==> src/rtl/eth_rx_stat_counters.sv <==
// rtl/eth_rx_stat_counters.sv - per-port RX event counters with snapshot bank, indirect read and masked error IRQ
//
// Purpose:
//   NETH x N_EVT live event counters (CNT_W bits each) fed by 1-cycle strobes.
//   A snapshot strobe copies every live counter into a shadow bank in one
//   edge, optionally restarting the live counters.  Software reads the shadow
//   bank through a select/data pair.  Per-event-type pending bits drive a
//   masked, registered interrupt.
//
// Ports:
//   clk          core clock
//   rst_n        asynchronous active-low reset
//   evt_i        event strobes, bit p*N_EVT+e = event type e on port p
//   snap_i       snapshot strobe (shadow <= live)
//   clr_all_i    clear live, shadow, overflow and pending state (highest priority)
//   rd_i         read strobe
//   rd_addr_i    counter index p*N_EVT+e
//   rd_data_o    shadow value of the addressed counter (1-cycle latency, held)
//   rd_val_o     rd_data_o valid pulse
//   ovf_o        sticky per-counter overflow flags
//   irq_mask_i   per-event-type interrupt enable
//   irq_o        pending-error interrupt

module eth_rx_stat_counters #(
   parameter int NETH        = 1,
   parameter int N_EVT       = 6,
   parameter int CNT_W       = 32,
   parameter int SATURATE    = 1,
   parameter int CLR_ON_SNAP = 1,
   parameter int N_CNT       = NETH * N_EVT,
   parameter int ADDR_W      = (N_CNT > 1) ? $clog2(N_CNT) : 1
) (
   input  logic              clk,
   input  logic              rst_n,
   input  logic [N_CNT-1:0]  evt_i,
   input  logic              snap_i,
   input  logic              clr_all_i,
   input  logic              rd_i,
   input  logic [ADDR_W-1:0] rd_addr_i,
   output logic [CNT_W-1:0]  rd_data_o,
   output logic              rd_val_o,
   output logic [N_CNT-1:0]  ovf_o,
   input  logic [N_EVT-1:0]  irq_mask_i,
   output logic              irq_o
);

   localparam logic [CNT_W-1:0]  CNT_MAX = '1;
   localparam logic [ADDR_W:0]   N_CNT_L = (ADDR_W + 1)'(N_CNT);
   localparam bit                SAT_EN  = (SATURATE != 0);
   localparam bit                CLR_EN  = (CLR_ON_SNAP != 0);

   logic [CNT_W-1:0] live_q   [N_CNT];
   logic [CNT_W-1:0] live_d   [N_CNT];
   logic [CNT_W-1:0] shadow_q [N_CNT];
   logic [CNT_W-1:0] shadow_d [N_CNT];
   logic [N_CNT-1:0] ovf_q, ovf_d;
   logic [N_EVT-1:0] pend_q, pend_d;
   logic             irq_q, irq_d;
   logic [CNT_W-1:0] rd_data_q, rd_data_d;
   logic             rd_val_q, rd_val_d;
   logic             snap_clr;

   // A clearing snapshot restarts live counters and flags from zero, but the
   // same-cycle event is still applied on top so it is never lost.
   assign snap_clr = snap_i & CLR_EN;

   always_comb begin
      ovf_d  = snap_clr ? '0 : ovf_q;
      pend_d = snap_clr ? '0 : pend_q;
      for (int i = 0; i < N_CNT; i++) begin
         shadow_d[i] = snap_i ? live_q[i] : shadow_q[i];
         live_d[i]   = snap_clr ? '0 : live_q[i];
         if (evt_i[i]) begin
            pend_d[i % N_EVT] = 1'b1;
            if (live_d[i] == CNT_MAX) begin
               ovf_d[i]  = 1'b1;
               live_d[i] = SAT_EN ? CNT_MAX : '0;
            end else begin
               live_d[i] = live_d[i] + CNT_W'(1);
            end
         end
      end

      if (clr_all_i) begin
         ovf_d  = '0;
         pend_d = '0;
         for (int i = 0; i < N_CNT; i++) begin
            live_d[i]   = '0;
            shadow_d[i] = '0;
         end
      end

      irq_d = |(pend_d & irq_mask_i);

      // Reads sample the shadow bank before this edge's snapshot/clear.
      rd_val_d  = rd_i;
      rd_data_d = rd_data_q;
      if (rd_i) begin
         if ({1'b0, rd_addr_i} < N_CNT_L) begin
            rd_data_d = shadow_q[rd_addr_i];
         end else begin
            rd_data_d = '0;
         end
      end
   end

   always_ff @(posedge clk or negedge rst_n) begin
      if (!rst_n) begin
         for (int i = 0; i < N_CNT; i++) begin
            live_q[i]   <= '0;
            shadow_q[i] <= '0;
         end
         ovf_q     <= '0;
         pend_q    <= '0;
         irq_q     <= 1'b0;
         rd_data_q <= '0;
         rd_val_q  <= 1'b0;
      end else begin
         live_q    <= live_d;
         shadow_q  <= shadow_d;
         ovf_q     <= ovf_d;
         pend_q    <= pend_d;
         irq_q     <= irq_d;
         rd_data_q <= rd_data_d;
         rd_val_q  <= rd_val_d;
      end
   end

   assign rd_data_o = rd_data_q;
   assign rd_val_o  = rd_val_q;
   assign ovf_o     = ovf_q;
   assign irq_o     = irq_q;

endmodule

==> config.mk <==
export PLATFORM = asap7
export DESIGN_NAME = eth_rx_stat_counters
export DESIGN_NICKNAME = d
export VERILOG_FILES = /design/src/rtl/eth_rx_stat_counters.sv
export SDC_FILE = /design/constraint.sdc
export NUM_CORES = 1
export LEC_CHECK = 0
export BUFFER_PORTS_ARGS = -buffer_cell BUFx2_ASAP7_75t_R
export CORE_MARGIN = 2.5
export CORE_UTILIZATION = 45
export CORNER = BC
export DETAILED_ROUTE_END_ITERATION = 10
export PLACE_DENSITY_LB_ADDON = 0.15
export SYNTH_ARGS = -nofsm -noshare
export SYNTH_HDL_FRONTEND = slang
export SYNTH_SLANG_ARGS = --single-unit
==> constraint.sdc <==
# times in ps, capacitances in fF
create_clock -name clk -period 365 [get_ports clk]
set_clock_uncertainty 20 [all_clocks]
set_input_delay 36.5 -clock clk [delete_from_list [all_inputs] [get_ports clk]]
set_output_delay 36.5 -clock clk [all_outputs]
set_load 0.5 [all_outputs]
==> metrics.md, run 1 <==
| Metric | Value |
|---|---|
| Cell area after synthesis | 374 µm² |
| Initial core utilization | 0.454 |
| Pre-Repair DR Iteration Count | 6 |
| Die Span Y | 33.8 µm |
| Buf+Inv Stages, Crit Path | 0 |
| Combinational power share | 0.160 |
| Setup_tns | 0 ps |
| Worst path slowest cell | DFFASRHQNx1 |
| Wl on M2 | 3880 µm |
| Area grow syn2layout | 10.2% |
| CTS clk-pin slew, worst paths | 14 ps |
| Pleak | 198 nW |
| Psw | 1.03 mW |
| Root Driver | BUFx8 |
| Final core utilization | 0.500 |
| Vias | 27837 |
| Slew @ Worst Pin | 293 ps |
| Fraction of layout instances using a drive strength above 1 | 0.273 |
| Finished Layout Cells | 3355 |
| First-pass GRT wire length | 14100 µm |
| Adder-cell share of the synthesized area | 0 |
| Min-Delay Path Class | in -> reg |
| Unrepaired setup endpoints after global routing | no |
| Maximum fanout along the worst path | 13 |
| Status | finished clean |
| Final wirelength | 9480 µm |
| CP Class | reg -> reg |
| Final Wtd Congestion | 0.615 |
| Die X-Extent | 33.8 µm |
| XOR/XNOR Fraction of Synth Area | 0.0529 |
| Sequential share of the synthesized area | 0.436 |
| Largest net degree at the start of global routing | 84 |
| CTS H-tree lvls | 1 |
| Final hold violation count | 0 |
| CTS Sinks | 430 |
| Wire per inst | 2.83 µm |
| Crit path DAT | 340 ps |
| Hpwl dp | 6690 µm |
| Largest family of logic cells by synthesized area | simple AND/OR/NAND/NOR gates |
| Synth area leader | DFFASRHQNx1 |
| GRT overflow | 0 |
| PwrDens | 7420 nW/µm² |
| Complex-gate fraction of the synthesized area | 0.195 |
| Total die area | 1140 µm² |
| Clk pwr share | 0.454 |
| Slew headroom | 0.0829 |
| P_int | 2.03 mW |
| Routed wl M4 | 1110 µm |
| Most numerous cell on the critical path | OR3x1 |
| Clock Tree Buf Depth | 3 |
| Yosys top cell area share | 0.436 |
| Flops & latches, synth | 430 |
| M3 wire length | 4310 µm |
| Largest delay contributor family on the critical path | simple AND/OR/NAND/NOR gates |
| Post-synthesis simple-gate area fraction | 0.241 |
| Switching part of the total | 0.337 |
| # rows | 106 |
| ANT nets after route | 0 |
| Count of cell types in the netlist | 35 |
| Async S/R FF share, synth | 1.00 |
| I/O Buffers | 59 |
| Synthesized instance count | 2633 |
| Sequential Power Share | 0.386 |
| # DRC | 0 |
| Crit. End Element | flip-flop |
| Critical Path RT | 403 ps |
| Ys flop type | DFFASRHQNx1 |
| Worst Setup Start Kind | flip-flop |
| CTS tree | done |
| DR iter-0 viols | 894 |
| Placed instance count | 3257 |
| TritonCTS Buffers | 25 |
| Final worst path period share | 0.825 |
| Maximum Capacitance Violations | 0 |
| Nets@finish | 3091 |
| Min Tclk post-route | 301 ps |
| Synthesized area per cell | 0.142 µm² |
| Antenna diode instance count | 0 |
| Fmax | 3320 MHz |
| List of most frequent post-synthesis cells | DFFASRHQNx1 (430), INVx1 (256), OA211x2 (238) |
| Final setup margin | 63.7 ps |
| Post-CTS Setup Bufs | 0 |
| Yosys warns | 1 |
| Worst skew pair latency | 79 ps |
| Hold_buf cts | 53 |
| CP max stage delay | 67 ps |
| Final Max Slew Viols | 0 |
| Fill count | 4250 |
| Total Routing Usage GR | 0.0953 |
| Reg2Reg Setup Slack | 64 ps |
| Worst VDD drop | 4560 µV |
| Count leader, synth | DFFASRHQNx1 |
| Dpl ws | 27.1 ps |
| Vias in the first global route | 23353 |
| Num ports | 60 |
| Vias per cell | 8.30 |
| Critical path, cell by cell | OR3x1 -> OR4x1 -> OR3x1 -> OR2x2 -> AOI21x1 |
| Ranking of synthesized cells by area | DFFASRHQNx1 (44%), OA211x2 (7.4%), NAND2x1 (5.5%) |
| Total power | 3.06 mW |
| Core area | 824 µm² |
| Setup violations, final | 0 |
==> final timing paths <==
kind / from / endpoint / depth (start not counted)
max in group asynchronous: rst_n / live_q[56] / 6
min in group asynchronous: rst_n / rd_data_o[18] / 6
hold reg to reg: ovf_o[3] / ovf_o[3] / 1
setup / recovery: live_q[128] / live_q[149] / 5
setup reg to reg: live_q[128] / live_q[149] / 5
hold / removal: evt_i[1] / live_q[128] / 5
==> routing by layer <==
metal,share of wire,up-vias,track usage
M3,0.46,2004,0.177
M5,0.019,0,0.0117
M6,0,0,0
M7,0,-,0
M1,-,9632,-
M2,0.41,16080,0.256
M4,0.12,121,0.0220
==> final cells by class <==
cell class / instances / area (µm²) / area share
multi-input cells: 1733 / 183 / 0.444
flip-flops and latches: 430 / 163 / 0.396
tie cells: 430 / 18.8 / 0.0456
repair buffers: 195 / 17.5 / 0.0424
inverters: 256 / 11.2 / 0.0272
clock buffers: 30 / 8.57 / 0.0208
well taps: 266 / 7.76 / 0.0188
clock inverters: 15 / 2.14 / 0.00520
==> per-stage QoR <==
stage	instance area, µm²	hold slack (ps)
final	412	5.71
after global routing	412	1.83
after CTS	412	1.22
after detailed placement	397	19.2
after global placement	397	19.4
after floorplan	393	-0.403
==> layout by cell type (no fill, tap or decap), types with 23 or more instances in the layout <==
cell type | Yosys | final
AO21x1 | 124 | 124
AO221x1 | 32 | 32
AOI21x1 | 95 | 95
BUFx2 | 181 | 107
BUFx3 | 17 | 61
BUFx6f | 8 | 23
DFFASRHQNx1 | 430 | 430
INVx1 | 256 | 255
NAND2x1 | 236 | 236
NOR2x1 | 168 | 168
OA211x2 | 238 | 238
OA21x2 | 100 | 100
OAI21x1 | 37 | 37
OR2x2 | 130 | 130
OR3x1 | 143 | 143
OR4x1 | 133 | 133
OR5x1 | 104 | 104
TIEHIx1 | 1 | 430
XNOR2x2 | 106 | 106
==> flip-flops by register name, indices dropped and copies added, names as in the netlist <==
name       count
irq_o          1
shadow_q     192
rd_val_o       1
rd_data_o     32
pend_q         6
ovf_o          6
live_q       192
==> worst min-delay path, stage by stage <==
cell and delay [ps]:
BUFx2 10, BUFx2 12, BUFx2 15, BUFx2 17
OA211x2 22
==> kinds of logic after synthesis <==
logic type | Yosys count
xor gates and xnor gates | 123
and+or+nand+nor | 959
DFF | 430
AOI/OAI and AO/OA | 651
buffers and inverters | 469
other | 1
==> power by group through the flow <==
stage,Sequential [mW],Combinational [mW],Clock (mW)
3_5_place_dp,1.21,0.469,0
4_1_cts,1.18,0.485,1.40
5_1_grt,1.18,0.513,1.46
2_1_floorplan,1.20,0.357,0
6_report,1.18,0.489,1.39
3_3_place_gp,1.21,0.466,0
(Power assumes the default switching activity.)
==> run 2, diff against run 1 <==
--- a/config.mk
+++ b/config.mk
@@ -5,6 +5,7 @@
 export SDC_FILE = /design/constraint.sdc
 export NUM_CORES = 1
 export LEC_CHECK = 0
+export ABC_AREA = 1
 export BUFFER_PORTS_ARGS = -buffer_cell BUFx2_ASAP7_75t_R
 export CORE_MARGIN = 2.5
 export CORE_UTILIZATION = 45
==> constraint.sdc (replaced) <==
# times in ps, capacitances in fF
create_clock -name clk -period 288 [get_ports clk]
set_clock_uncertainty 20 [all_clocks]
set_input_delay 28.8 -clock clk [delete_from_list [all_inputs] [get_ports clk]]
set_output_delay 28.8 -clock clk [all_outputs]
set_load 0.5 [all_outputs]
==> run 2 against run 1 <==
The flow now finishes with violations (hold timing). Synthesized cell count increased by 20%. Die area up 11%. Sequential share of layout area down 4.8 points. Design area rose by 14%. Worst setup slack lost 50 ps. Clock-buffer cell count rose by 8. Critical endpoint is now irq_o. Largest power group unchanged.
==> metrics.md, run 2 <==
| Metric | Value |
|---|---|
| Status | complete, but fails checks (was finished clean) |
| Failing checks | hold timing |
| # rows | 112 (was 106) |
| HP Start | snap_i (was evt_i[1]) |
| Critical R2R Capture | live_q[79] (was live_q[149]) |
| Pre-Repair DR Iteration Count | 4 (was 6) |
| DR iter-0 viols | 687 (was 894) |
| Count leader, synth | NAND2x1 (was DFFASRHQNx1) |
| Hold_ws | -1.39 ps (was 5.71 ps) |
| Cells resized by post-CTS repair | 0 |
| Yosys top cell area share | 0.388 (was 0.436) |
| Fmax | 3640 MHz |
| List of most frequent post-synthesis cells | NAND2x1 (459), DFFASRHQNx1 (430), INVx1 (428) (was DFFASRHQNx1 (430), INVx1 (256), OA211x2 (238)) |
| Hpwl dp | 7880 µm (was 6690 µm) |
| Min Tclk post-route | 274 ps |
| Synthesized area per cell | 0.133 µm² (was 0.142 µm²) |
| First-pass GRT wire length | 15500 µm (was 14100 µm) |
| Worst skew pair latency | 77 ps (was 79 ps) |
| Final Wtd Congestion | 0.606 (was 0.615) |
| Most frequent cells in the layout | NAND2x1 (459), DFFASRHQNx1 (430), TIEHIx1 (430), INVx1 (426), NOR2x1 (343) (was DFFASRHQNx1 (430), TIEHIx1 (430), INVx1 (255), OA211x2 (238), NAND2x1 (236)) |
| Final hold violation count | 1 (was 0) |
| Setup violations, final | 0 (unchanged) |
| R2R depth | 11 (was 5) |
| CTS Sinks | 430 (unchanged) |
| Sequential Power Share | 0.365 (was 0.386) |
| Fill count | 5055 (was 4250) |
| Worst Hold Path EP | live_q[151] (was live_q[128]) |
| Reg2reg start | live_q[77] (was live_q[128]) |
| Worst VDD drop | 7890 µV (was 4560 µV) |
| Num ports | 60 (unchanged) |
| Total power | 3.85 mW (was 3.06 mW) |
| Vias in the first global route | 25251 (was 23353) |
| Cell area after synthesis | 420 µm² (was 374 µm²) |
| Post-CTS Setup Bufs | 0 (unchanged) |
| ANT nets after route | 0 (unchanged) |
| Most common cell after layout, fill and taps aside | NAND2x1 |
| Switching part of the total | 0.338 (was 0.337) |
| Final core utilization | 0.508 (was 0.500) |
| Combinational power share | 0.154 (was 0.160) |
| Total die area | 1260 µm² (was 1140 µm²) |
| Count of cell types in the netlist | 47 (was 35) |
| Antenna diode instance count | 0 (unchanged) |
| TritonCTS Buffers | 26 (was 25) |
| CP Class | in -> reg (was reg -> reg) |
| GRT overflow | 0 (unchanged) |
| I/O Buffers | 59 (unchanged) |
| Slew @ Worst Pin | 259 ps (was 293 ps) |
| Maximum Capacitance Violations | 0 (unchanged) |
| Reg2Reg Setup Slack | 24 ps (was 64 ps) |
| Pleak | 232 nW (was 198 nW) |
| Vias per cell | 7.32 (was 8.30) |
| Synth area leader | DFFASRHQNx1 (unchanged) |
| Final wirelength | 10500 µm (was 9480 µm) |
| Clock Tree Buf Depth | 3 (unchanged) |
| Die X-Extent | 35.6 µm (was 33.8 µm) |
| P_int | 2.55 mW (was 2.03 mW) |
| Ranking of synthesized cells by area | DFFASRHQNx1 (39%), NAND2x1 (9.6%), NOR2x1 (7.1%) (was DFFASRHQNx1 (44%), OA211x2 (7.4%), NAND2x1 (5.5%)) |
| Slew headroom | 0.190 (was 0.0829) |
| Flops & latches, synth | 430 (unchanged) |
| Clk pwr share | 0.480 (was 0.454) |
| Min-Delay Path Class | in -> reg (unchanged) |
| Sequential share of the synthesized area | 0.388 (was 0.436) |
| Area grow syn2layout | 11.4% (was 10.2%) |
| Critical Path RT | 337 ps (was 403 ps) |
| Crit. End Element | flip-flop (unchanged) |
| # DRC | 0 (unchanged) |
| Root Driver | BUFx8 (unchanged) |
| Total Routing Usage GR | 0.0963 (was 0.0953) |
| Initial core utilization | 0.456 (was 0.454) |
| Final Max Slew Viols | 0 (unchanged) |
| Maximum fanout along the worst path | 13 (unchanged) |
| Psw | 1.30 mW (was 1.03 mW) |
| Nets@finish | 3755 (was 3091) |
| Largest net degree at the start of global routing | 67 (was 84) |
| Fraction of layout instances using a drive strength above 1 | 0.227 (was 0.273) |
| CTS tree | done (unchanged) |
| Die Span Y | 35.6 µm (was 33.8 µm) |
| CTS H-tree lvls | 1 (unchanged) |
| PwrDens | 8210 nW/µm² (was 7420 nW/µm²) |
| Wire per inst | 2.59 µm (was 2.83 µm) |
| Synthesized instance count | 3168 (was 2633) |
| Core area | 923 µm² (was 824 µm²) |
| Async S/R FF share, synth | 1.00 (unchanged) |
| Worst Setup Start Kind | input pin (was flip-flop) |
| WHS Path Cells | 6 (was 5) |
| Worst Setup SP | snap_i (was live_q[128]) |
| Crit path DAT | 323 ps (was 340 ps) |
| Unrepaired setup endpoints after global routing | no (unchanged) |
| CTS clk-pin slew, worst paths | 17 ps (was 14 ps) |
| Ys flop type | DFFASRHQNx1 (unchanged) |
| Yosys warns | 1 (unchanged) |
| Final worst path period share | 0.953 |
| Vias | 29550 (was 27837) |
[run 2: cell types whose count changed in the layout (fill, tap and decap cells not counted), moves of 64 or more]
cell | previous run | this run
AND3x1 | 18 | 98
OR3x1 | 143 | 25
INVx1 | 255 | 426
NOR2x1 | 168 | 343
NAND2x1 | 236 | 459
OR5x1 | 104 | 5
AOI21x1 | 95 | 159
AND2x2 | 6 | 76
AO21x1 | 124 | 238
OR2x2 | 130 | 17
OA211x2 | 238 | 138
XNOR2x2 | 106 | 32
OR4x1 | 133 | 16
OAI21x1 | 37 | 136
[run 2: what timing repair did]
action / in CTS / in global routing
endpoints found under the hold margin: 308 / 1
endpoints found under the setup margin: 0 / 2
hold buffers: 57 / 1
[run 2: worst max-delay path by stage]
stage | to | slack, ps
after CTS | live_q[79] | 12
after floorplan | live_q[115] | 36
final | irq_o | 14
after detailed placement | live_q[84] | -0.09
after global routing | live_q[79] | 5
after global placement | live_q[65] | 1
[run 2: area by class of cell]
class,count,area [µm²],area share
flip-flops and latches,430,163,0.348
tie cells,430,18.8,0.0401
well taps,281,8.19,0.0175
clock inverters,10,1.66,0.00355
multi-input cells,2126,222,0.474
clock buffers,38,9.71,0.0207
repair buffers,283,25.8,0.0551
inverters,438,19.4,0.0414
[run 2: logic make-up after synthesis]
kind of cell / Yosys count / share of synthesized area
buf+inv: 611 / 0.0842
xor+xnor: 78 / 0.0299
compound gates: 794 / 0.201
simple gates: 1254 / 0.297
flops: 430 / 0.388
other cells: 1 / 0.000104
[run 2: power groups by stage]
stage	Combinational, mW	Clock (mW)	Sequential [mW]
floorplan	0.427	0	1.43
global placement	0.572	0	1.44
detailed placement	0.573	0	1.44
CTS	0.593	1.87	1.41
global route	0.625	1.93	1.41
finish	0.594	1.85	1.41
[run 2: layer usage]
layer  track usage  wire, µm
M2           0.257      4450
M3           0.189      4980
M4          0.0120       883
M5         0.00934       140
M6               0         2
M7               0         0
[run 2: stage by stage]
step / TNS (ps) / hold slack (ps) / worst slack, ps / instances / area, µm²
after CTS: 0 / 0.262 / 12.1 / 4036 / 469
final: 0 / -1.39 / 13.7 / 4036 / 469
after floorplan: 0 / -8.10 / 35.7 / 3597 / 439
after global routing: 0 / 3.48 / 4.95 / 4036 / 469
after detailed placement: -0.161 / 15.6 / -0.0909 / 3931 / 453
after global placement: 0 / 15.2 / 1.06 / 3931 / 453
[run 2: worst max-delay path, cell delays in order]
cell     delay [ps]
BUFx2            10
BUFx2            12
BUFx8            22
BUFx6f           22
BUFx3            20
NOR2x2           22
INVx2            36
OAI22x1          21
AND2x2           20
BUFx2            12
OR4x1            25
BUFx2            14
BUFx2            12
BUFx2            12
BUFx2            12
==> run 3, diff against run 2 <==
--- a/config.mk
+++ b/config.mk
@@ -5,13 +5,13 @@
 export SDC_FILE = /design/constraint.sdc
 export NUM_CORES = 1
 export LEC_CHECK = 0
-export ABC_AREA = 1
 export BUFFER_PORTS_ARGS = -buffer_cell BUFx2_ASAP7_75t_R
+export CAP_MARGIN = 30
 export CORE_MARGIN = 2.5
 export CORE_UTILIZATION = 45
 export CORNER = BC
 export DETAILED_ROUTE_END_ITERATION = 10
-export PLACE_DENSITY_LB_ADDON = 0.15
+export PLACE_DENSITY = 0.62
 export SYNTH_ARGS = -nofsm -noshare
 export SYNTH_HDL_FRONTEND = slang
 export SYNTH_SLANG_ARGS = --single-unit
==> run 3 against run 2 <==
The run now ends clean. Maximum frequency shrank 1.7%. Largest power group unchanged. Sequential share of layout area grew 3.9 points. Non-clock buffer count grew 31. Die area shrank 9.5%. Critical path depth shrank 4. Total power grew 0.64%. Largest cell class unchanged. Routed wire length shrank 8.1%. Utilization grew 0.41 points. Clock-buffer cell count shrank 8. First-iteration DRC count grew 27%.
==> metrics.md, run 3 (synthesis results as in run 1) <==
| Metric | Value |
|---|---|
| Status | finished clean (was complete, but fails checks) |
| HP Start | clr_all_i (was snap_i) |
| Psw | 1.29 mW (was 1.30 mW) |
| Initial core utilization | 0.454 (was 0.456) |
| Worst Hold Path EP | live_q[124] (was live_q[151]) |
| Post-CTS Setup Bufs | 0 (unchanged) |
| DR iter-0 viols | 873 (was 687) |
| Worst Setup Start Kind | input pin (unchanged) |
| Maximum Capacitance Violations | 0 (unchanged) |
| Final instance area | 422 µm² (was 469 µm²) |
| P_int | 2.58 mW (was 2.55 mW) |
| Crit path DAT | 315 ps (was 323 ps) |
| Clk pwr share | 0.450 (was 0.480) |
| Critical Path RT | 324 ps (was 337 ps) |
| Vias | 28192 (was 29550) |
| CTS clk-pin slew, worst paths | 15 ps (was 17 ps) |
| M3 wire length | 4450 µm (was 4980 µm) |
| Die X-Extent | 33.8 µm (was 35.6 µm) |
| Fraction of layout instances using a drive strength above 1 | 0.299 (was 0.227) |
| # DRC | 0 (unchanged) |
| CP max stage delay | 47 ps (was 36 ps) |
| Die Span Y | 33.8 µm (was 35.6 µm) |
| Most numerous cell on the critical path | BUFx2 (unchanged) |
| Final setup margin | 8.79 ps (was 13.7 ps) |
| ANT nets after route | 0 (unchanged) |
| Most frequent cells in the layout | DFFASRHQNx1 (430), TIEHIx1 (430), INVx1 (255), OA211x2 (238), NAND2x1 (236) (was NAND2x1 (459), DFFASRHQNx1 (430), TIEHIx1 (430), INVx1 (426), NOR2x1 (343)) |
| Vias in the first global route | 23833 (was 25251) |
| Fmax | 3580 MHz (was 3640 MHz) |
| Clock Tree Buf Depth | 3 (unchanged) |
| Slew headroom | 0.368 (was 0.190) |
| Setup_tns | 0 ps (unchanged) |
| Critical R2R Capture | live_q[90] (was live_q[79]) |
| CTS H-tree lvls | 1 (unchanged) |
| CTS tree | done (unchanged) |
| Largest delay contributor family on the critical path | buffers and inverters (unchanged) |
| Wire per inst | 2.77 µm (was 2.59 µm) |
| Buf+Inv Stages, Crit Path | 6 (was 11) |
| Pleak | 213 nW (was 232 nW) |
| Unrepaired setup endpoints after global routing | no (unchanged) |
| Dpl ws | 0.0967 ps (was -0.0909 ps) |
| Placed Area | 407 µm² (was 453 µm²) |
| CP Class | in -> reg (unchanged) |
| Root Driver | BUFx8 (unchanged) |
| R2R depth | 6 (was 11) |
| PwrDens | 9180 nW/µm² (was 8210 nW/µm²) |
| Hpwl dp | 6960 µm (was 7880 µm) |
| Final Max Slew Viols | 0 (unchanged) |
| Worst skew pair latency | 75 ps (was 77 ps) |
| Critical path, cell by cell | BUFx2 -> BUFx2 -> BUFx8 -> BUFx2 -> BUFx6f -> BUFx6f -> OR5x1 -> OR3x1 -> OR3x1 -> XNOR2x2 -> AOI21x1 (was BUFx2 -> BUFx2 -> BUFx8 -> BUFx6f -> BUFx3 -> NOR2x2 -> INVx2 -> OAI22x1 -> AND2x2 -> BUFx2 -> OR4x1 -> BUFx2 -> BUFx2 -> BUFx2 -> BUFx2) |
| Final Wtd Congestion | 0.603 (was 0.606) |
| Final worst path period share | 0.969 (was 0.953) |
| Final core utilization | 0.512 (was 0.508) |
| Pre-Repair DR Iteration Count | 4 (unchanged) |
| Num ports | 60 (unchanged) |
| Final hold violation count | 0 (was 1) |
| Nets@finish | 3210 (was 3755) |
| CTS Sinks | 430 (unchanged) |
| Setup violations, final | 0 (unchanged) |
| Total die area | 1140 µm² (was 1260 µm²) |
| Total Routing Usage GR | 0.0967 (was 0.0963) |
| Core area | 824 µm² (was 923 µm²) |
| Vias per cell | 8.12 (was 7.32) |
| Total power | 3.87 mW (was 3.85 mW) |
| Antenna diode instance count | 0 (unchanged) |
| Min-Delay Path Class | in -> reg (unchanged) |
| WHS Path Cells | 5 (was 6) |
| Area grow syn2layout | 12.8% (was 11.4%) |
| # rows | 106 (was 112) |
| Switching part of the total | 0.332 (was 0.338) |
| Min Tclk post-route | 279 ps (was 274 ps) |
| GRT overflow | 0 (unchanged) |
| TritonCTS Buffers | 25 (was 26) |
| Crit. End Element | flip-flop (unchanged) |
| Maximum fanout along the worst path | 19 (was 13) |
| First-pass GRT wire length | 14300 µm (was 15500 µm) |
| Routed wl M4 | 1180 µm (was 883 µm) |
| I/O Buffers | 59 (unchanged) |
| Combinational power share | 0.164 (was 0.154) |
| Largest net degree at the start of global routing | 128 (was 67) |
| Reg2reg start | live_q[71] (was live_q[77]) |
| Reg2Reg Setup Slack | 19 ps (was 24 ps) |
| Worst VDD drop | 6050 µV (was 7890 µV) |
| Worst path slowest cell | OR3x1 (was INVx2) |
| Final wirelength | 9600 µm (was 10500 µm) |
| Wl on M2 | 3840 µm (was 4450 µm) |
| Sequential Power Share | 0.386 (was 0.365) |
| Slew @ Worst Pin | 202 ps (was 259 ps) |
==> run 3: worst register-to-register path, stage delays in order (launching register included) <==
cell         delay (ps)
DFFASRHQNx1          51
OR4x1                40
OR3x1                46
OR3x1                35
NOR2x1               16
BUFx3                22
OA31x2               27
==> run 3: metal layers <==
metal	global-route usage	part of all wire
M2	0.259	0.40
M3	0.182	0.46
M4	0.0230	0.12
M5	0.00880	0.014
M6	0	0
M7	0	0
==> run 3: how the worst max path moves through the flow <==
stage,depth (start not counted),startpoint,end
floorplan,7,live_q[171],live_q[190]
global placement,8,snap_i,live_q[115]
detailed placement,7,snap_i,live_q[85]
CTS,13,snap_i,live_q[118]
global route,13,snap_i,live_q[118]
finish,11,snap_i,live_q[115]
==> run 3: per-stage QoR <==
| stage | hold slack [ps] | instances |
|---|---|---|
| CTS | 0.744 | 3472 |
| global placement | 18.3 | 3370 |
| global route | 3.64 | 3472 |
| finish | 5.43 | 3472 |
| floorplan | -8.10 | 3062 |
| detailed placement | 18.2 | 3370 |
==> run 3: repair_timing <==
item | in CTS | in global routing
endpoints found under the setup margin | 0 | 0
endpoints found under the hold margin | 224 | 0
hold buffers | 59 | 0
==> run 3: cell type report <==
class                      count  area, µm²
multi-input combinational   1733        183
sequential                   430        163
tap                          266       7.76
clock buffer                  30       8.69
inverter                     256       11.2
clock inverter                13       1.43
timing repair buffer         314       27.7
fill                        4365        402
tie                          430       18.8
==> run 3: power by group through the flow <==
stage	logic, mW	clock network (mW)	registers (mW)
3_3_place_gp	0.603	0	1.53
2_1_floorplan	0.453	0	1.52
6_report	0.634	1.74	1.50
3_5_place_dp	0.608	0	1.53
4_1_cts	0.630	1.75	1.50
5_1_grt	0.667	1.82	1.50
